`config.mk`:
```
export PLATFORM = ihp-sg13g2
export DESIGN_NAME = rx_ltssm
export DESIGN_NICKNAME = d
export VERILOG_FILES = /design/src/rtl/rx_ltssm.sv
export SDC_FILE = /design/constraint.sdc
export NUM_CORES = 1
export LEC_CHECK = 0
export ABC_AREA = 1
export BUFFER_PORTS_ARGS = -buffer_cell sg13g2_buf_2
export CAP_MARGIN = 40
export CELL_PAD_IN_SITES_DETAIL_PLACEMENT = 1
export CELL_PAD_IN_SITES_GLOBAL_PLACEMENT = 2
export CORE_MARGIN = 20
export CORE_UTILIZATION = 27
export DETAILED_ROUTE_END_ITERATION = 8
export MAX_ROUTING_LAYER = Metal4
export PLACE_DENSITY_LB_ADDON = 0.1
export SYNTH_ARGS = -nofsm -noshare
export SYNTH_HDL_FRONTEND = slang
export SYNTH_SLANG_ARGS = --single-unit
```
`constraint.sdc`:
```
create_clock -name Pclk -period 2.5 [get_ports Pclk]
set_input_delay 0 -clock Pclk [delete_from_list [all_inputs] [get_ports Pclk]]
set_output_delay 0 -clock Pclk [all_outputs]
set_load 0.01 [all_outputs]
```
`src/rtl/rx_ltssm.sv`:
```
// rx_ltssm: RX-side LTSSM slave; qualifies ordered sets, counts and times out.
// RX_LTSSM_TIMEOUT_EN enables the 24 ms / 2 ms state timers.
module rx_ltssm #(
  parameter int DEVICETYPE   = 0,
  parameter int LANESNUMBER  = 16,
  parameter int T24MS_CYCLES = 3000000,
  parameter int T2MS_CYCLES  = 250000
) (
  input  logic                   Pclk,
  input  logic                   Reset,
  input  logic [3:0]             SetRXState,
  output logic                   RXFinishFlag,
  output logic [3:0]             RXExitTo,
  input  logic                   OSValid,
  input  logic [2:0]             OSType,
  input  logic [7:0]             OSLinkNum,
  input  logic [7:0]             OSLaneNum,
  input  logic [LANESNUMBER-1:0] OSLaneMask,
  input  logic [LANESNUMBER-1:0] DetectLanes,
  input  logic [7:0]             ReadLinkNum,
  output logic [7:0]             WriteLinkNum,
  output logic                   WriteLinkNumFlag
);

  typedef enum logic [3:0] {
    DetectQuiet      = 4'h0,
    DetectActive     = 4'h1,
    PollingActive    = 4'h2,
    PollingConfig    = 4'h3,
    CfgLWStart       = 4'h4,
    CfgLWAccept      = 4'h5,
    CfgLaneNumWait   = 4'h6,
    CfgLaneNumActive = 4'h7,
    CfgComplete      = 4'h8,
    CfgIdle          = 4'h9,
    L0               = 4'hA,
    Idle             = 4'hF
  } ltssm_t;

  localparam logic [7:0] Pad = 8'hF7;
  localparam bit IsUp = (DEVICETYPE != 0);

  ltssm_t     State;
  logic [3:0] ConsecCnt;
  logic       Done;
  logic [7:0] prevLink;

  logic       change, lanesOk, match, hit, fire, timeout;
  logic       isTS1, isTS2, isIdle, linkPad, lanePad, linkOk;
  logic       rule, wlFire;
  logic [3:0] need;
  ltssm_t     target;
  logic [4:0] cntInc;
  logic [3:0] cntNxt;
  logic [3:0] exitNxt;
  logic [7:0] wlNxt;

  assign change  = (SetRXState != State);
  assign lanesOk = ((OSLaneMask & DetectLanes) == DetectLanes);
  assign isTS1   = (OSType == 3'd0);
  assign isTS2   = (OSType == 3'd1);
  assign isIdle  = (OSType == 3'd4);
  assign linkPad = (OSLinkNum == Pad);
  assign lanePad = (OSLaneNum == Pad);
  assign linkOk  = (OSLinkNum == ReadLinkNum);

  always_comb begin
    rule   = 1'b0;
    need   = 4'd8;
    target = DetectQuiet;
    unique case (1'b1)
      (State == PollingActive): begin
        rule   = (isTS1 | isTS2) & linkPad & lanePad;
        target = PollingConfig;
      end
      (State == PollingConfig): begin
        rule   = isTS2 & linkPad & lanePad;
        target = CfgLWStart;
      end
      (State == CfgLWStart): begin
        need   = 4'd2;
        target = CfgLWAccept;
        // Upstream adopts whatever link number the partner keeps sending
        if (IsUp)
          rule = isTS1 & ~linkPad &
                 ((ConsecCnt == 4'd0) | (OSLinkNum == prevLink));
        else
          rule = isTS1 & linkOk;
      end
      (State == CfgLWAccept): begin
        need   = 4'd2;
        rule   = isTS1 & linkOk & ~lanePad;
        target = CfgLaneNumWait;
      end
      (State == CfgLaneNumWait): begin
        need   = 4'd2;
        rule   = isTS1 & linkOk & ~lanePad;
        target = CfgLaneNumActive;
      end
      (State == CfgLaneNumActive): begin
        need   = 4'd2;
        rule   = (IsUp ? isTS2 : isTS1) & linkOk & ~lanePad;
        target = CfgComplete;
      end
      (State == CfgComplete): begin
        rule   = isTS2 & linkOk;
        target = CfgIdle;
      end
      (State == CfgIdle): begin
        rule   = isIdle;
        target = L0;
      end
      default: ;
    endcase
  end

  assign match  = OSValid & lanesOk & rule;
  assign cntInc = {1'b0, ConsecCnt} + 5'd1;
  assign hit    = match & (cntInc == {1'b0, need});
  assign fire   = ~change & ~Done & (hit | timeout);
  assign wlFire = fire & hit & IsUp & (State == CfgLWStart);

  always_comb begin
    cntNxt = ConsecCnt;
    if (change)
      cntNxt = 4'd0;
    else if (OSValid)
      cntNxt = match ? ((ConsecCnt == 4'hF) ? 4'hF : cntInc[3:0])
                     : 4'd0;
  end

  always_comb begin
    exitNxt = RXExitTo;
    wlNxt   = WriteLinkNum;
    if (fire)
      exitNxt = hit ? 4'(target) : 4'(DetectQuiet);
    if (wlFire)
      wlNxt = OSLinkNum;
  end

  always_ff @(posedge Pclk) begin
    if (!Reset) begin
      State            <= Idle;
      ConsecCnt        <= 4'd0;
      Done             <= 1'b0;
      prevLink         <= 8'd0;
      RXFinishFlag     <= 1'b0;
      RXExitTo         <= 4'(DetectQuiet);
      WriteLinkNum     <= 8'd0;
      WriteLinkNumFlag <= 1'b0;
    end else begin
      State            <= ltssm_t'(SetRXState);
      ConsecCnt        <= cntNxt;
      Done             <= change ? 1'b0 : (Done | fire);
      prevLink         <= match ? OSLinkNum : prevLink;
      RXFinishFlag     <= fire;
      RXExitTo         <= exitNxt;
      WriteLinkNum     <= wlNxt;
      WriteLinkNumFlag <= wlFire;
    end
  end

`ifdef RX_LTSSM_TIMEOUT_EN
  localparam logic [23:0] Lim24 = 24'(T24MS_CYCLES - 1);
  localparam logic [23:0] Lim2  = 24'(T2MS_CYCLES - 1);

  logic [23:0] Timer;
  logic [23:0] limit;
  logic        timed;

  always_comb begin
    timed = 1'b1;
    limit = Lim2;
    unique case (1'b1)
      (State == PollingActive),
      (State == PollingConfig),
      (State == CfgLWStart):  limit = Lim24;
      (State == CfgLWAccept),
      (State == CfgLaneNumWait),
      (State == CfgLaneNumActive),
      (State == CfgComplete),
      (State == CfgIdle):     limit = Lim2;
      default:                timed = 1'b0;
    endcase
  end

  assign timeout = timed & (Timer == limit);

  always_ff @(posedge Pclk) begin
    if (!Reset)
      Timer <= 24'd0;
    else if (change)
      Timer <= 24'd0;
    else if (timed & ~Done & (Timer != limit))
      Timer <= Timer + 24'd1;
  end
`else
  assign timeout = 1'b0;
`endif

endmodule

```
==> results of run 1 <==
cells by family after synthesis:
logic type	after synthesis	synth area share, %
DFF	14	30.3
other	2	0.641
buffers and inverters	34	9.70
AOI/OAI and AO/OA	19	7.93
xor gates and xnor gates	14	8.97
and+or+nand+nor	114	42.5
layer usage:
layer	routed length, um	GRT usage, %	up-vias
Metal2	3740	13.5	565
Metal4	3	0	0
Metal1	-	-	784
Metal5	0	-	-
Metal3	2370	7.11	4
cells in the mapped netlist (all sizes together) (3+ instances only):
library cell	number	share of area [%]
o21ai	5	2.0
nand4	5	2.4
a22oi	4	1.9
nand3	9	3.6
nand2	45	15
xnor2	5	3.2
dfrbpq	14	30
buf	10	3.5
inv	24	6.2
nand2b	14	5.6
nor2	27	9.5
nor2b	9	3.6
xor2	9	5.8
nor3	3	1.8
a21oi	10	4.0
flip-flops by register name (all words and copies together), names as in the netlist:
register and count:
RXExitTo 4, ConsecCnt 4, Done 1, RXFinishFlag 1, State 4
what timing repair did:
| action | CTS | global route |
|---|---|---|
| hold buffers | 7 | 0 |
| endpoints found under the hold margin | 4 | 0 |
| setup buffers | 0 | 0 |
through the flow:
stage	util [%]	hold WS [ns]	cell area, um^2	cells	setup slack [ns]
finish	39.7	0.0426	3150	291	1.15
global route	39.7	0.0421	3150	291	0.978
global placement	37.8	0.172	2990	281	1.18
CTS	39.7	0.0376	3150	291	1.11
floorplan	-	0.0968	2420	218	1.40
detailed placement	37.8	0.177	2990	281	1.13
worst paths after layout:
path,slack (ns),endpoint
worst min register to register,0.31,ConsecCnt[3]
worst min-delay path,0.04,ConsecCnt[1]
worst max register to register,1.15,RXExitTo[1]
worst max-delay path,1.15,RXExitTo[1]
area by class of cell:
cell class | count | area (um^2)
fill | 648 | 4780
multi-input combinational | 147 | 1340
timing repair buffer | 80 | 771
sequential | 14 | 686
tie | 23 | 167
inverter | 24 | 140
clock buffer | 3 | 43.5
critical path: stages (launching register included):
cell      delay [ns]
dfrbpq_1        0.24
inv_4           0.05
nor2_2          0.07
nand2_1         0.06
nor2_1          0.06
nor2_1          0.04
nor2_1          0.06
nand2_1         0.07
nand2_2         0.06
buf_1           0.12
nand3_1         0.22
nand2b_1        0.08
nor2b_1         0.10
power by group through the flow:
stage                     Sequential [mW]  Clock (mW)  Combinational (mW)
after floorplan                     0.307           0              0.0457
after global placement              0.307           0              0.0850
after detailed placement            0.307           0              0.0857
after CTS                           0.303      0.0994              0.0924
after global routing                0.302       0.108               0.104
final                               0.303      0.0945              0.0929
==> metrics.yaml, run 1 <==
status:
  outcome: "complete, no violations"
placement:
  dpl.hpwl_um: 5410
  gp_congestion: 0.658
  portBuffers: 70
final_layout:
  syn2layout_area_growth_pct: 39.2
  layout_commonest_cell: "buf_2"
  layout_common_cells: "buf_2 (70), nand2_1 (42), nor2_1 (22)"
  drive_gt1_share_pct: 29.6
  antenna_cells: 0
  nets: 359
die:
  start_util_pct: 28.6
  nWellTaps: 0
  die_h_um: 132
  core-area_um2: 7930
  io_pins: 80
  die_w_um: 132
  row_count: 23
  dieArea_um2: 17300
cts:
  cts_inserted_buffers: 3
  root_buffer: "buf_4"
  cts_max_level: 1
  clkLatencyLatePin_ns: 0.18
  cts.repair.resized: 0
  clk_pin_slew_ns: 0.06
  cts_tree: "built"
  cts_sinks: 14
  clock_path_buffers: 2
power:
  intPower_uw: 397
  p_seq_share_pct: 61.8
  vdd_drop_max_mv: 1.48
  clkPwrFrac_pct: 19.3
  p_comb_share_pct: 19.0
  power.switching_uw: 93.4
  p_sw_share_pct: 19.1
  power_uw: 490
  leakage_nw: 278
  power.density_nw_per_um2: 156
logic_synthesis:
  synth_area_per_cell_um2: 11.5
  yosysSeqAreaShare_pct: 30.3
  yosysWarningCount: 1
  synth_ff_type: "dfrbpq_1"
  syn_inst: 197
  yosys.cell_types.count: 25
  ys_seq_elements: 14
  synth_area_um2: 2260
sta:
  fmax_mhz: 740
  slew-limit-headroom_pct: 91.0
  fanout_violations: 0
  rsz0062_at_grt: "no"
  timing.final.hold_violations: 0
  setup-tns-final_ns: 0
  timing.final.crit_share_pct: 54.0
  setup_viol: 0
  post-route-min-period_ns: 1.35
  fin_skew_ns: 0.00991
  worst_slew_pin_slew_ns: 0.225
  slew_violations: 0
grt:
  grt_pass1_wl_um: 9630
  gr-total-overflow: 0
  antenna_found_initial: 0
  grt_pass1_vias: 1582
  grt_max_degree: 8
  track_usage_pct: 6.90
drt:
  drtAntennaViolNets: 0
  drcViolationCount: 0
  post_drt_wl_per_cell_um: 21.0
  drt_iter0_drc: 27
  routed-via-count: 1353
  drt_first_pass_iters: 4
  totalWireLength_um: 6110
  vias_per_cell: 4.65
setup_path:
  end_kind: "register"
  path_class: "register to register"
  reg2reg_from: "State[3]"
  startpoint: "State[3]"
  cp_data_required_time_ns: 2.56
  crit_fanout: 6
  critical_path_arrival_ns: 1.41
  r2r_cells: 12
  critPathLaunchType: "register"
hold_path:
  hold_path_class: "input pin to register"
  hold-path-cell-count: 4
  hold_start: "OSValid"
run:
  maxCapViolCount: 0
Power figures use the tool's default switching activity.
==> inputs of run 2 (changes only) <==
--- a/config.mk
+++ b/config.mk
@@ -11,7 +11,7 @@
 export CELL_PAD_IN_SITES_DETAIL_PLACEMENT = 1
 export CELL_PAD_IN_SITES_GLOBAL_PLACEMENT = 2
 export CORE_MARGIN = 20
-export CORE_UTILIZATION = 27
+export CORE_UTILIZATION = 22
 export DETAILED_ROUTE_END_ITERATION = 8
 export MAX_ROUTING_LAYER = Metal4
 export PLACE_DENSITY_LB_ADDON = 0.1
==> constraint.sdc (replaced) <==
create_clock -name Pclk -period 1.1 [get_ports Pclk]
set_input_delay 0 -clock Pclk [delete_from_list [all_inputs] [get_ports Pclk]]
set_output_delay 0 -clock Pclk [all_outputs]
set_load 0.01 [all_outputs]
==> run 2 against run 1 <==
  * Utilization is 5.6 points lower
  * Setup slack lost 1.1 ns
  * First-iteration DRC count shrank 30%
  * Critical path depth is 3 lower
  * Design area increased by 7.7%
  * Clock-buffer cell count stayed put
  * Clock skew down 0.0069 ns
  * Power is 130% higher
  * Via count rose by 6.5%
  * Routed wire length is 5.3% higher
  * Die area is 16% higher
  * Flip-flop and latch count unchanged
  * Largest cell class unchanged
==> metrics.yaml, run 2 (synthesis results as in run 1) <==
grt:
  antenna_found_initial: 0  # unchanged
  grt_pass1_vias: 1652  # +4.4%
  gr-usage-metal4_pct: 0  # unchanged
  grt_max_degree: 9  # +1
  grt_use_metal2_pct: 9.30  # -4.2 points
  track_usage_pct: 6.05  # -0.86 points
  grt_pass1_wl_um: 9680  # +0.53%
  metal3_usage_pct: 8.15  # +1.0 points
  grt_busiest_layer: "Metal2"
  gr-total-overflow: 0  # unchanged
sta:
  fanout_violations: 0  # unchanged
  rsz0062_at_grt: "yes"
  setup-tns-final_ns: 0  # unchanged
  timing.final.hold_violations: 0  # unchanged
  fin_skew_ns: 0.00302  # -0.00689 ns
  slew-limit-headroom_pct: 93.7  # +2.7 points
  post-route-min-period_ns: 1.08  # -0.272 ns
  slew_violations: 0  # unchanged
  setup_viol: 0  # unchanged
  timing.final.crit_share_pct: 98.1  # +44 points
  fmax_mhz: 927  # +25%
  worst_slew_pin_slew_ns: 0.158  # -0.0666 ns
setup_path:
  cp_slowest_cell: "dfrbpq_2"
  path_cells: "xnor2_1, nand2_2, nor2_2, nand3_1, nor2_2, nand3_1, buf_4, nand2b_1, nor2b_2"
  critical_path_arrival_ns: 1.14  # -0.27 ns
  critPathLaunchType: "register"
  path_class: "register to register"
  crit_fanout: 6  # unchanged
  critPathBufInv: 1  # -1
  cp_data_required_time_ns: 1.16  # -1.40 ns
  crit_family: "simple AND/OR/NAND/NOR gates"
  max_stage_delay_ns: 0.22  # -0.02 ns
  end_kind: "register"
drt:
  totalWireLength_um: 6430  # +5.3%
  drtAntennaViolNets: 0  # unchanged
  drt_first_pass_iters: 4  # unchanged
  drt_iter0_drc: 19  # -30%
  routed-via-count: 1441  # +6.5%
  post_drt_wl_per_cell_um: 20.5  # -2.1%
  drcViolationCount: 0  # unchanged
  vias_per_cell: 4.60  # -0.98%
die:
  dieArea_um2: 20000  # +16%
  row_count: 26  # +13%
  die_w_um: 141  # +7.5%
  die_h_um: 141  # +7.5%
  core-area_um2: 9950  # +26%
  io_pins: 80  # unchanged
  start_util_pct: 22.7  # -5.8 points
  nWellTaps: 0  # unchanged
cts:
  clk_pin_slew_ns: 0.05  # about the same
  cts_inserted_buffers: 3  # unchanged
  cts_max_level: 1  # unchanged
  cts_tree: "built"
  root_buffer: "buf_4"
  cts_sinks: 14  # unchanged
  clkLatencyLatePin_ns: 0.18  # about the same
  clock_path_buffers: 2  # unchanged
final_layout:
  layout_commonest_cell: "buf_2"
  multi_input_area_um2: 1390  # +3.5%
  nets: 381  # +6.1%
  reg.largest.list: "ConsecCnt (4), RXExitTo (4), State (4)"
  syn2layout_area_growth_pct: 49.9
  drive_gt1_share_pct: 33.9  # +4.3 points
  n_fill_cell: 798  # +23%
  antenna_cells: 0  # unchanged
  layout_common_cells: "buf_2 (71), nand2_1 (38), buf_1 (22)"
  stdcell_count: 313  # +7.6%
  seqCellArea_um2: 697  # +1.6%
status:
  outcome: "complete, no violations"
run:
  maxCapViolCount: 0  # unchanged
placement:
  dpl.hpwl_um: 5670  # +4.8%
  gp_congestion: 0.707  # +7.4%
  placed_cells: 301  # +7.1%
  portBuffers: 70  # unchanged
hold_path:
  hold_path_class: "input pin to register"
power:
  power.density_nw_per_um2: 331  # +110%
  leakage_nw: 393  # +42%
  vdd_drop_max_mv: 3.16  # +110%
[run 2: cell count changes in the layout (fill, tap and decap cells not counted), moves of 4 or more]
cell | before | now
nand2_2 | 3 | 7
buf_1 | 3 | 22
nand2_1 | 42 | 38
dfrbpq_1 | 14 | 8
nor2_2 | 5 | 10
dfrbpq_2 | 0 | 6
nor2_1 | 22 | 17
[run 2: per-layer routing]
metal | vias to the layer above | routed length (um) | part of all wire (%)
Metal1 | 831 | - | -
Metal2 | 608 | 2990 | 47
Metal3 | 2 | 3430 | 53
Metal4 | 0 | 6 | 0.093
Metal5 | - | 0 | 0
[run 2: timing repair]
| item | 4_1_cts | 5_1_grt |
|---|---|---|
| endpoints found under the hold margin | 4 | 0 |
| cloned | 0 | 0 |
| hold buffers | 7 | 0 |
| pin swaps | 3 | 9 |
| resized for setup | 11 | 6 |
| setup endpoints to repair | 8 | 10 |
| setup buffers | 1 | 2 |
[run 2: worst reg2reg max path, stage delays in order, from the launching register on]
cell and delay [ns]:
dfrbpq_2 0.22, xnor2_1 0.11, nand2_2 0.08, nor2_2 0.07
nand3_1 0.10, nor2_2 0.08, nand3_1 0.07, buf_4 0.11
nand2b_1 0.04, nor2b_2 0.09
[run 2: final timing paths]
check	startpoint	end	slack, ns	cells past startpoint
setup / recovery	State[2]	RXExitTo[1]	0.02	9
hold / removal	OSValid	ConsecCnt[1]	0.05	4
setup reg to reg	State[2]	RXExitTo[1]	0.02	9
hold reg to reg	Done	Done	0.31	2
[run 2: power breakdown]
part,internal (mW),switching (mW)
Combinational,0.126,0.100
Clock,0.101,0.106
Sequential,0.685,0.00661
Total,0.912,0.213
[run 2: through the flow]
stage               utilization, %  hold slack [ns]  instance area, um^2  worst slack [ns]  power (mW)
detailed placement            31.8            0.177                 3170           -0.0631       0.903
floorplan                        -           0.0968                 2420           0.00635       0.801
finish                        34.1           0.0479                 3390            0.0214        1.13
CTS                           33.8           0.0459                 3370          -0.00580        1.13
global route                  34.1           0.0470                 3390           -0.0847        1.18
global placement              31.8            0.175                 3170           -0.0453       0.903
[run 2: area by class of cell]
| type | instances | area share, % |
|---|---|---|
| clock buffers | 3 | 1.28 |
| inverters | 24 | 4.12 |
| multi-input cells | 147 | 41.0 |
| flip-flops and latches | 14 | 20.5 |
| tie cells | 23 | 4.92 |
| repair buffers | 102 | 28.2 |
